File: config.mk
export PLATFORM = ihp-sg13g2
export DESIGN_NAME = imem_boot_loader
export DESIGN_NICKNAME = d
export VERILOG_FILES = /design/src/rtl/imem_boot_loader.sv
export SDC_FILE = /design/constraint.sdc
export NUM_CORES = 1
export LEC_CHECK = 0
export BUFFER_PORTS_ARGS = -buffer_cell sg13g2_buf_2
export CORE_MARGIN = 24
export CORE_UTILIZATION = 32
export DETAILED_ROUTE_END_ITERATION = 10
export PLACE_DENSITY = 0.61
export REMOVE_ABC_BUFFERS = 1
export SYNTH_ARGS = -nofsm -noshare
export SYNTH_HDL_FRONTEND = slang
export SYNTH_SLANG_ARGS = --single-unit
File: constraint.sdc
create_clock -name clk -period 1.15 [get_ports clk]
set_input_delay 0.0575 -clock clk [delete_from_list [all_inputs] [get_ports clk]]
set_output_delay 0.0575 -clock clk [all_outputs]
set_load 0.1 [all_outputs]
File: src/rtl/imem_boot_loader.sv
// Boot loader: receives a byte stream (16-bit word count, then little-endian
// 32-bit words), writes each word into instruction memory and releases the
// core from reset once the whole image is written. Images larger than the
// instruction memory are rejected and the core stays in reset.
//
// state    | meaning
// ---------+-----------------------------------------------------------
// HDR_LO   | waiting for low byte of word count N
// HDR_HI   | waiting for high byte of N; decides DONE / ERR / DATA
// DATA     | collecting the four bytes of the next word
// WRITE    | one-cycle memory write strobe; no byte accepted
// DONE     | image loaded, core released (terminal until reset)
// ERR      | image too large, core held in reset (terminal until reset)
module imem_boot_loader #(
    parameter int ADDR_WIDTH = 10
) (
    input  logic                  clk,
    input  logic                  rst,
    input  logic                  in_valid,
    input  logic [7:0]            in_data,
    output logic                  in_ready,
    output logic                  imem_we,
    output logic [ADDR_WIDTH-1:0] imem_addr,
    output logic [31:0]           imem_wdata,
    output logic                  core_rst,
    output logic                  load_done,
    output logic                  load_err,
    output logic [ADDR_WIDTH:0]   word_count
);

    typedef enum logic [2:0] {
        S_HDR_LO,
        S_HDR_HI,
        S_DATA,
        S_WRITE,
        S_DONE,
        S_ERR
    } state_t;

    // Capacity in words, widened so N = 2^16-1 compares correctly.
    localparam logic [16:0] CAPACITY = 17'd1 << ADDR_WIDTH;

    state_t                state_q, state_d;
    logic                  in_ready_q, in_ready_d;
    logic                  imem_we_q, imem_we_d;
    logic [ADDR_WIDTH-1:0] imem_addr_q, imem_addr_d;
    logic [31:0]           imem_wdata_q, imem_wdata_d;
    logic                  core_rst_q, core_rst_d;
    logic                  load_done_q, load_done_d;
    logic                  load_err_q, load_err_d;
    logic [ADDR_WIDTH:0]   word_count_q, word_count_d;
    logic [1:0]            idx_q, idx_d;
    logic [15:0]           n_q, n_d;
    logic [31:0]           word_q, word_d;
    logic [15:0]           n_full;
    logic                  xfer;

    // Next-state and next-output computation; outputs follow the next state.
    always_comb begin
        state_d      = state_q;
        imem_we_d    = 1'b0;
        imem_addr_d  = imem_addr_q;
        imem_wdata_d = imem_wdata_q;
        word_count_d = word_count_q;
        idx_d        = idx_q;
        n_d          = n_q;
        word_d       = word_q;
        n_full       = {in_data, n_q[7:0]};
        xfer         = in_valid && in_ready_q;

        case (state_q)
            S_HDR_LO: begin
                if (xfer) begin
                    n_d[7:0] = in_data;
                    state_d  = S_HDR_HI;
                end
            end
            S_HDR_HI: begin
                if (xfer) begin
                    n_d[15:8] = in_data;
                    if (n_full == 16'd0) begin
                        state_d = S_DONE;
                    end else if ({1'b0, n_full} > CAPACITY) begin
                        state_d = S_ERR;
                    end else begin
                        state_d = S_DATA;
                    end
                end
            end
            S_DATA: begin
                if (xfer) begin
                    word_d[{idx_q, 3'b000} +: 8] = in_data;
                    idx_d = idx_q + 2'd1;
                    if (idx_q == 2'd3) begin
                        state_d      = S_WRITE;
                        imem_we_d    = 1'b1;
                        imem_addr_d  = word_count_q[ADDR_WIDTH-1:0];
                        imem_wdata_d = word_d;
                    end
                end
            end
            S_WRITE: begin
                word_count_d = word_count_q + 1'b1;
                if (17'(word_count_d) == {1'b0, n_q}) begin
                    state_d = S_DONE;
                end else begin
                    state_d = S_DATA;
                end
            end
            S_DONE:  state_d = S_DONE;
            S_ERR:   state_d = S_ERR;
            default: state_d = S_HDR_LO;
        endcase

        in_ready_d  = (state_d == S_HDR_LO) || (state_d == S_HDR_HI) || (state_d == S_DATA);
        core_rst_d  = (state_d == S_DONE);
        load_done_d = (state_d == S_DONE);
        load_err_d  = (state_d == S_ERR);
    end

    // State and registered outputs; reset drops core_rst immediately.
    always_ff @(posedge clk or negedge rst) begin
        if (!rst) begin
            state_q      <= S_HDR_LO;
            in_ready_q   <= 1'b1;
            imem_we_q    <= 1'b0;
            imem_addr_q  <= '0;
            imem_wdata_q <= '0;
            core_rst_q   <= 1'b0;
            load_done_q  <= 1'b0;
            load_err_q   <= 1'b0;
            word_count_q <= '0;
            idx_q        <= '0;
            n_q          <= '0;
            word_q       <= '0;
        end else begin
            state_q      <= state_d;
            in_ready_q   <= in_ready_d;
            imem_we_q    <= imem_we_d;
            imem_addr_q  <= imem_addr_d;
            imem_wdata_q <= imem_wdata_d;
            core_rst_q   <= core_rst_d;
            load_done_q  <= load_done_d;
            load_err_q   <= load_err_d;
            word_count_q <= word_count_d;
            idx_q        <= idx_d;
            n_q          <= n_d;
            word_q       <= word_d;
        end
    end

    assign in_ready   = in_ready_q;
    assign imem_we    = imem_we_q;
    assign imem_addr  = imem_addr_q;
    assign imem_wdata = imem_wdata_q;
    assign core_rst   = core_rst_q;
    assign load_done  = load_done_q;
    assign load_err   = load_err_q;
    assign word_count = word_count_q;

endmodule

==> results of run 1 <==
==> registers in the layout (all words and copies together), names as in the netlist <==
name,count
idx_q,2
imem_addr,10
imem_wdata,32
imem_we,1
in_ready,1
load_done,1
load_err,1
n_q,16
state_q,3
word_count,11
word_q,24
==> cells by family (layout without fill, tap and decap cells) <==
| family | after synthesis | count (layout) | synth area share |
|---|---|---|---|
| flops | 102 | 102 | 0.634 |
| buf+inv | 20 | 199 | 0.0226 |
| xor+xnor | 24 | 24 | 0.0442 |
| simple gates | 68 | 68 | 0.0852 |
| mux | 82 | 82 | 0.189 |
| compound gates | 18 | 18 | 0.0253 |
==> worst max-delay path by stage <==
| stage | to | slack [ns] | cells after the start |
|---|---|---|---|
| floorplan | imem_addr[0]$_DFFE_PN0P_ | -1.56 | 5 |
| global placement | load_err$_DFF_PN0_ | -0.07 | 6 |
| detailed placement | load_err$_DFF_PN0_ | -0.11 | 7 |
| CTS | load_err$_DFF_PN0_ | -0.1 | 7 |
| global route | load_err$_DFF_PN0_ | -0.20 | 6 |
| finish | load_err$_DFF_PN0_ | -0.12 | 6 |
==> worst max-delay path, stage by stage (launching register included) <==
cell and delay, ns:
dfrbpq_2 0.20, nand4_1 0.19, nor4_1 0.18, a221oi_1 0.07, nand3b_1 0.14, or4_1 0.21
a221oi_1 0.14
==> routing by layer <==
metal	global-route usage	up-vias	wire (um)
Metal1	-	1552	-
Metal2	0.113	1283	7490
Metal3	0.0837	31	7030
Metal4	0	0	202
Metal5	0	-	0
==> where the power goes <==
part / internal [W] / switching [W]
sequential: 0.00520 / 0.000156
clock: 0.00211 / 0.00103
combinational: 0.000411 / 0.000484
==> cell type report <==
cell class | instances | area [sq um]
fill | 1368 | 13600
sequential | 102 | 5000
multi-input combinational | 192 | 2770
timing repair buffer | 165 | 1490
clock buffer | 17 | 749
clock inverter | 10 | 54.4
inverter | 7 | 39.9
==> cells in the mapped netlist, drive strengths merged <==
| master | n | share of area |
|---|---|---|
| dfrbpq | 102 | 0.63 |
| mux2 | 82 | 0.19 |
| nand2 | 14 | 0.013 |
| buf | 13 | 0.018 |
| xnor2 | 12 | 0.022 |
| xor2 | 12 | 0.022 |
| nor2 | 10 | 0.0097 |
| nand3 | 8 | 0.0092 |
| nor4 | 8 | 0.012 |
| inv | 7 | 0.0048 |
| o21ai | 7 | 0.0081 |
| nor2b | 6 | 0.0069 |
| a221oi | 5 | 0.0092 |
| and3 | 4 | 0.0064 |
| a21oi | 3 | 0.0035 |
| and4 | 3 | 0.0055 |
| nand2b | 3 | 0.0035 |
| nand3b | 3 | 0.0048 |
| nor3 | 3 | 0.0053 |
| a21o | 2 | 0.0032 |
| nand4 | 2 | 0.0028 |
| a22oi | 1 | 0.0014 |
| and2 | 1 | 0.0012 |
| or2 | 1 | 0.0012 |
| or3 | 1 | 0.0016 |
| or4 | 1 | 0.0018 |
==> metrics by stage <==
stage	worst slack (ns)	setup TNS, ns
3_3_place_gp	-0.0727	-1.48
4_1_cts	-0.0973	-0.400
5_1_grt	-0.205	-1.06
3_5_place_dp	-0.108	-2.15
6_report	-0.116	-0.467
2_1_floorplan	-1.56	-86.50
==> what timing repair did <==
action | CTS | global route
gates resized for setup | 10 | 10
pin swaps | 8 | 8
setup endpoints to repair | 48 | 50
endpoints found under the hold margin | 1 | 0
setup buffers | 4 | 4
hold buffers | 1 | 0
==> run metrics, run 1 <==
Area after DPL=~9100 sq um; pin count of the biggest net entering global routing=17; unrepaired setup endpoints after global routing=yes; Syn Inst Count=314; Max Cap Viol=0; Hold Crit Depth=2; Area Overhead vs Synth=28.2%; Ys Warns=1; Die ar.=between 40,000 and 50,000 sq um; register area share after synthesis=0.634; cts bufs inserted=17; placed cells=about 460; total number of vias=~2.9k; DRT iter0 DRCs=around 110; Core Region=~24,000 sq um; R2R Path End=load_err$_DFF_PN0_; fin nets=496; Yosys cell types=31; worst setup margin=-0.116 ns; status=complete, but fails checks; # rows=40; most frequent cells in the layout=dfrbpq_1 (98), buf_2 (86), mux2_1 (82); TritonRoute pass-1 iters=4; maximum VDD drop=around 9 mV; Clock Tree Buf Depth=2; Tapcells=0; leading cell type in the layout, fill and taps excluded=dfrbpq_1; Tightest Hold Check Type=in -> reg; setup violators final=5; grt ovf=0; Starting Density=0.333; htree depth=4; final hold violations=0; # diodes=0; dpl hpwl=between 10,000 and 15,000 um; Sink Count=roughly 100; CP Capture Type=register; pins over their fanout limit=1; CP max FO=4; CTS tree=done; P per Cell Area=929 nW/um^2; Critical Path Start Type=register; final core occ=0.427; failing checks=max-fanout violations, negative setup slack; Setup crit start=word_count[2]$_DFFE_PN0P_; overall power=between 0.009 and 0.01 W; fraction of layout cells with a size suffix above 1=0.270; reg2reg setup slack=-0.12 ns; Critical Path AT=1.42 ns; Hold WS=roughly 0.028 ns; drt drc=0; Worst-Skew Late Latency=0.30 ns; I/O Buffers=68; clock skew=between 0.005 and 0.006 ns; die width=between 200 and 250 um; Vias/cell=roughly 5.8; Worst Max-Slew Pin Slew=0.233 ns; # IOs=just under 70; RR Startpoint=word_count[2]$_DFFE_PN0P_; #FFs+latches synth=~100; post-route cell area=a little over 10,000 sq um; Slew Viols, Final=0; initial antenna violation count=0; clock root buffer=buf_8; GRT Resource Usage Total=0.0484; HP Start=in_data[4]; wire length after detailed routing=between 10,000 and 15,000 um; Antenna Nets Post-Route=0; syn avg cell area=25.1 sq um; wire per inst=29.8 um; placer congestion estimate=about 0.52; global-route wire length before repair=approximately 23,000 um; FF-to-FF path depth=6; Setup CP Type=reg -> reg; Final Non-Filler Cells=493; fmax=790 MHz; Hold EP=word_q[4]$_DFFE_PN0P_; Worst EP required=1.31 ns; Tcrit/Tclk final=1.10; slew margin rel.=0.907; Cell Area, Synth=7880 sq um; Final min period=about 1.3 ns; number of global-route vias before repair=around 3.2k; Worst-path clk slew=0.03 ns; Leak=~900 nW; Die Ht=about 200 um
(Power assumes the default switching activity.)
==> run 2: changes to the inputs <==
ABC_AREA = 1   (was unset)
PLACE_DENSITY = 0.6   (was 0.61)
==> run metrics, run 2 <==
leading cell type in the layout, fill and taps excluded=nand2_1; wire length after detailed routing=17,400 um (+18%); failing checks=max-fanout violations, negative setup slack; # rows=42 (+5.0%); Tightest Hold Check Type=in -> async; global-route wire length before repair=27,100 um (+20%); P per Cell Area=708 nW/um^2 (-24%); Die Ht=212 um (+3.2%); slew margin rel.=0.898 (-0.00880); Syn Inst Count=518 (+65%); Worst EP required=1.33 ns (+0.02 ns); Vias/cell=5.51 (-5.2%); syn avg cell area=16.5 sq um (-34%); ys flop type=dfrbpq_1; dpl hpwl=13,400 um (+18%); most common cell in the netlist=nand2_1; TritonRoute pass-1 iters=4 (unchanged); number of global-route vias before repair=4,197 (+30%); Setup CP Type=reg -> reg; Tcrit/Tclk final=1.28 (+0.179); top cells by area, synth=dfrbpq_1 (58%), nand2_1 (9.9%), o21ai_1 (8.1%), mux2_1 (5.3%), inv_1 (4.1%); final hold violations=0 (unchanged); Sink Count=102 (unchanged); status=complete, but fails checks; clock root buffer=buf_8; Cell Area, Synth=8550 sq um (+8.5%); fin nets=730 (+47%); CP Capture Type=register; maximum VDD drop=9.31 mV (+0.47%); register area share after synthesis=0.584 (-0.0499); GRT Resource Usage Total=0.0532 (+0.00476); Starting Density=0.330 (-0.00295); fmax=679 MHz (-14%); total number of vias=4,005 (+40%); CP max FO=4 (unchanged); setup violators final=7 (+2); #FFs+latches synth=102 (unchanged); Final min period=1.47 ns (+0.206 ns); wire per inst=23.9 um (-20%); Tapcells=0 (unchanged); clock skew=0.00275 ns (-0.00311 ns); Slew Viols, Final=0 (unchanged); # IOs=69 (unchanged); Core Region=25,900 sq um (+9.5%); Worst-path clk slew=0.03 ns (about the same); Hold WS=0.0266 ns (-0.00128 ns); area leader, netlist=dfrbpq_1; Clock Tree Buf Depth=2 (unchanged); fillers=1,602 (+17%); worst setup margin=-0.322 ns (-0.206 ns); Setup crit start=word_count[2]$_DFFE_PN0P_; drt drc=0 (unchanged); RR Startpoint=word_count[2]$_DFFE_PN0P_; Synth top area share=0.584 (-0.0499); top post-synthesis cells by count=nand2_1 (117), dfrbpq_1 (102), o21ai_1 (76), inv_1 (64), nor2_1 (33); pins over their fanout limit=1 (unchanged); Yosys cell types=24 (-23%); placer congestion estimate=0.509 (-1.3%); most frequent cells in the layout=nand2_1 (112), buf_1 (100), dfrbpq_1 (99); grt ovf=0 (unchanged); Antenna Nets Post-Route=0 (unchanged); max reg flops=32 (unchanged); final core occ=0.432 (+0.00437); Max Cap Viol=0 (unchanged); DRT iter0 DRCs=149 (+41%); Worst Max-Slew Pin Slew=0.255 ns (+0.0221 ns); Critical Path Start Type=register; pin count of the biggest net entering global routing=17 (unchanged); Ys Warns=1 (unchanged); initial antenna violation count=0 (unchanged); Die ar.=44,700 sq um (+6.5%); Leak=988 nW (+7.2%); unrepaired setup endpoints after global routing=yes; cts bufs inserted=17 (unchanged); die width=212 um (+3.2%); I/O Buffers=68 (unchanged); Worst-Skew Late Latency=0.30 ns (about the same); Critical Path AT=1.65 ns (+0.23 ns); # diodes=0 (unchanged); CTS tree=done; Area Overhead vs Synth=30.7%; fraction of layout cells with a size suffix above 1=0.202 (-0.0676); htree depth=4 (unchanged)
## run 2: cell count changes after synthesis, sizes merged, moves of 8 or more
cell,delta
buf,+15
inv,+57
o21ai,+69
mux2,-57
a21oi,+19
xor2,-10
nand2,+107
nor2,+25
nand3,+8
## run 2: cell families (layout without fill, tap and decap cells)
| group | count (synthesis) | in the layout | share of synthesized area |
|---|---|---|---|
| and+or+nand+nor | 193 | 193 | 0.179 |
| AOI/OAI and AO/OA | 99 | 99 | 0.105 |
| muxes | 25 | 25 | 0.0530 |
| DFF | 102 | 102 | 0.584 |
| xor gates and xnor gates | 7 | 7 | 0.0119 |
| buffers and inverters | 92 | 301 | 0.0672 |
## run 2: metal layers
| layer | track usage | vias to the layer above | wire [um] | share of wire |
|---|---|---|---|---|
| Metal5 | 0 | - | 0 | 0 |
| Metal4 | 0 | 0 | 359 | 0.021 |
| Metal3 | 0.0824 | 59 | 7330 | 0.42 |
| Metal2 | 0.136 | 1782 | 9700 | 0.56 |
| Metal1 | - | 2164 | - | - |
## run 2: repair_timing
action,4_1_cts,5_1_grt
gates cloned,0,0
endpoints found under the hold margin,5,1
setup endpoints to repair,21,61
pin swaps,3,4
gates resized for setup,14,16
setup buffers,5,1
hold buffers,5,1
## run 2: power by group
part / internal [W] / switching [W] / total (W)
clock network: 0.00211 / 0.00106 / 0.00317
registers: 0.00461 / 0 / 0.00461
logic: 0.0000474 / 0.0000889 / 0.000136
total: 0.00677 / 0.00114 / 0.00791
## run 2: final timing paths
kind	cells past startpoint	to	slack, ns
max	10	in_ready$_DFF_PN1_	-0.32
min	1	imem_addr[3]$_DFFE_PN0P_	0.03
max reg2reg	10	in_ready$_DFF_PN1_	-0.32
min reg2reg	2	imem_wdata[25]$_DFFE_PN0P_	0.29
max in group asynchronous	3	imem_wdata[25]$_DFFE_PN0P_	0.71
min in group clk	3	n_q[10]$_DFFE_PN0P_	0.04
## run 2: final cells by class
cell class              count  area [sq um]  share of cell area
clock buffers              17           749              0.0670
clock inverters            10          54.4             0.00487
inverters                  64           350              0.0313
multi-input cells         324          3040               0.272
flip-flops and latches    102          5000               0.447
repair buffers            210          1980               0.177
## run 2: critical path: stages (launching register included)
cell and delay, ns:
dfrbpq_1 0.18, nand3_1 0.12, nor3_2 0.14, nand4_1 0.19, nor2_2 0.10, nand2_2 0.07
xnor2_1 0.12, xnor2_1 0.14, nand3_1 0.15, buf_1 0.11, nand3_1 0.03
## run 2: stage by stage
step | instance area (sq um) | instances | total power (W) | setup slack, ns | setup TNS, ns
4_1_cts | 11100 | 725 | 0.00798 | -0.328 | -1.62
2_1_floorplan | 8330 | 490 | 0.00467 | -1.45 | -59.95
3_3_place_gp | 10100 | 688 | 0.00478 | -0.309 | -1.47
5_1_grt | 11200 | 727 | 0.00813 | -0.508 | -2.93
6_report | 11200 | 727 | 0.00791 | -0.322 | -1.59
3_5_place_dp | 10100 | 688 | 0.00478 | -0.353 | -1.75
==> run 3: changes to the inputs <==
RECOVER_POWER = 100   (was unset)
==> run metrics, run 3 (synthesized netlist as in run 2, its figures left out) <==
failing checks=max-fanout violations, negative setup slack; overall power=0.00791 W (about the same); P per Cell Area=717 nW/um^2 (+1.2%); max reg flops=32 (unchanged); fmax=675 MHz (-0.65%); Critical Path Start Type=register; Setup CP Type=reg -> reg; Worst Max-Slew Pin Slew=0.453 ns (+0.198 ns); placer congestion estimate=0.509 (unchanged); Core Region=25,900 sq um (unchanged); CTS tree=done; final hold violations=0 (unchanged); Antenna Nets Post-Route=0 (unchanged); total number of vias=3,997 (-0.20%); Tapcells=0 (unchanged); Area Overhead vs Synth=29.0%; setup violators final=25 (+18); Critical Path AT=1.66 ns (about the same); clock root buffer=buf_8; Sink Count=102 (unchanged); # diodes=0 (unchanged); unrepaired setup endpoints after global routing=yes; wire per inst=23.8 um (-0.36%); Leak=988 nW (about the same); pin count of the biggest net entering global routing=17 (unchanged); maximum VDD drop=9.32 mV (+0.14%); reg2reg setup slack=-0.33 ns (about the same); htree depth=4 (unchanged); initial antenna violation count=0 (unchanged); Clock Tree Buf Depth=2 (unchanged); Tightest Hold Check Type=in -> reg; status=complete, but fails checks; fraction of layout cells with a size suffix above 1=0.116 (-0.0867); Max Cap Viol=0 (unchanged); Final min period=1.48 ns (+0.00958 ns); leading cell type in the layout, fill and taps excluded=buf_1; grt ovf=0 (unchanged); # rows=42 (unchanged); Metal3 WL=7290 um (-0.55%); Starting Density=0.330 (unchanged); clock skew=0.00281 ns (+0.0000538 ns); Setup WS pre-CTS=-0.353 ns (unchanged); Worst-path clk slew=0.03 ns (about the same); cts bufs inserted=17 (unchanged); Hold WS=0.0398 ns (+0.0132 ns); I/O Buffers=68 (unchanged); die width=212 um (unchanged); number of global-route vias before repair=4,197 (unchanged); CP Capture Type=register; TritonRoute pass-1 iters=4 (unchanged); CP max FO=4 (unchanged); Worst-Skew Late Latency=0.30 ns (about the same); DR top layer=Metal4; Tcrit/Tclk final=1.29 (+0.00833); slew margin rel.=0.819 (-0.0789); Slew Viols, Final=0 (unchanged); most frequent cells in the layout=buf_1 (161), nand2_1 (113), dfrbpq_1 (99); wire length after detailed routing=17,300 um (-0.36%); Vias/cell=5.50 (-0.20%); drt drc=0 (unchanged); fin nets=730 (unchanged); Worst EP required=1.33 ns (about the same); DRT iter0 DRCs=151 (+1.3%); Die ar.=44,700 sq um (unchanged); global-route wire length before repair=27,100 um (unchanged); # IOs=69 (unchanged); wl on Metal2=9790 um (+0.92%); pins over their fanout limit=1 (unchanged); dpl hpwl=13,400 um (unchanged); Die Ht=212 um (unchanged); Metal4 WL post-DR=246 um (-31%); GRT Resource Usage Total=0.0532 (unchanged); worst setup margin=-0.331 ns (-0.00958 ns)
run 3: changes by cell type in the layout (fill, tap and decap cells not counted):
cell | previous run | this run
buf_1 | 100 | 161
buf_2 | 86 | 27
buf_8 | 14 | 12
nand2_1 | 112 | 113
nand2_2 | 9 | 8
nor2_1 | 30 | 31
nor2_2 | 5 | 4
run 3: worst paths after layout:
path,endpoint,cells past startpoint,start
min in group asynchronous,imem_addr[3]$_DFFE_PN0P_,1,rst
worst max register to register,in_ready$_DFF_PN1_,10,word_count[2]$_DFFE_PN0P_
max in group asynchronous,load_done$_DFF_PN0_,3,rst
worst max-delay path,in_ready$_DFF_PN1_,10,word_count[2]$_DFFE_PN0P_
worst min register to register,imem_wdata[25]$_DFFE_PN0P_,2,imem_wdata[25]$_DFFE_PN0P_
worst min-delay path,n_q[10]$_DFFE_PN0P_,3,in_data[2]
run 3: layer usage:
metal   vias up  global-route usage
Metal3       54              0.0824
Metal5        -                   0
Metal2     1777               0.136
Metal4        0                   0
Metal1     2166                   -
run 3: repair_timing:
item	CTS	global route
setup buffers	5	1
hold buffers	5	1
endpoints found under the hold margin	5	1
gates resized for setup	14	16
pin swaps	3	4
gates cloned	0	0
endpoints found under the setup margin	21	61
run 3: worst max-delay path: stages, from the launching register on:
cell      delay, ns
dfrbpq_1       0.18
nand3_1        0.13
nor3_2         0.15
nand4_1        0.19
nor2_2         0.10
nand2_2        0.07
xnor2_1        0.12
xnor2_1        0.14
nand3_1        0.15
buf_1          0.11
nand3_1        0.03
run 3: area by class of cell:
cell class | count | area [sq um]
clock buffers | 17 | 749
clock inverters | 10 | 54.4
fillers | 1628 | 14900
inverters | 64 | 350
multi-input cells | 324 | 3030
flip-flops and latches | 102 | 5000
repair buffers | 210 | 1840
run 3: report_power, final:
part	switching [W]	total, W	internal (W)
clock	0.00106	0.00317	0.00211
combinational	0.0000884	0.000129	0.0000408
sequential	0	0.00461	0.00461
total	0.00114	0.00791	0.00676
run 3: metrics by stage:
step / TNS (ns) / std cells / area, sq um / util
after floorplan: -59.95 / 490 / 8330 / -
after global placement: -1.47 / 688 / 10100 / 0.390
after detailed placement: -1.75 / 688 / 10100 / 0.390
after CTS: -1.62 / 725 / 11100 / 0.428
after global routing: -6.35 / 727 / 11000 / 0.426
final: -1.89 / 727 / 11000 / 0.426
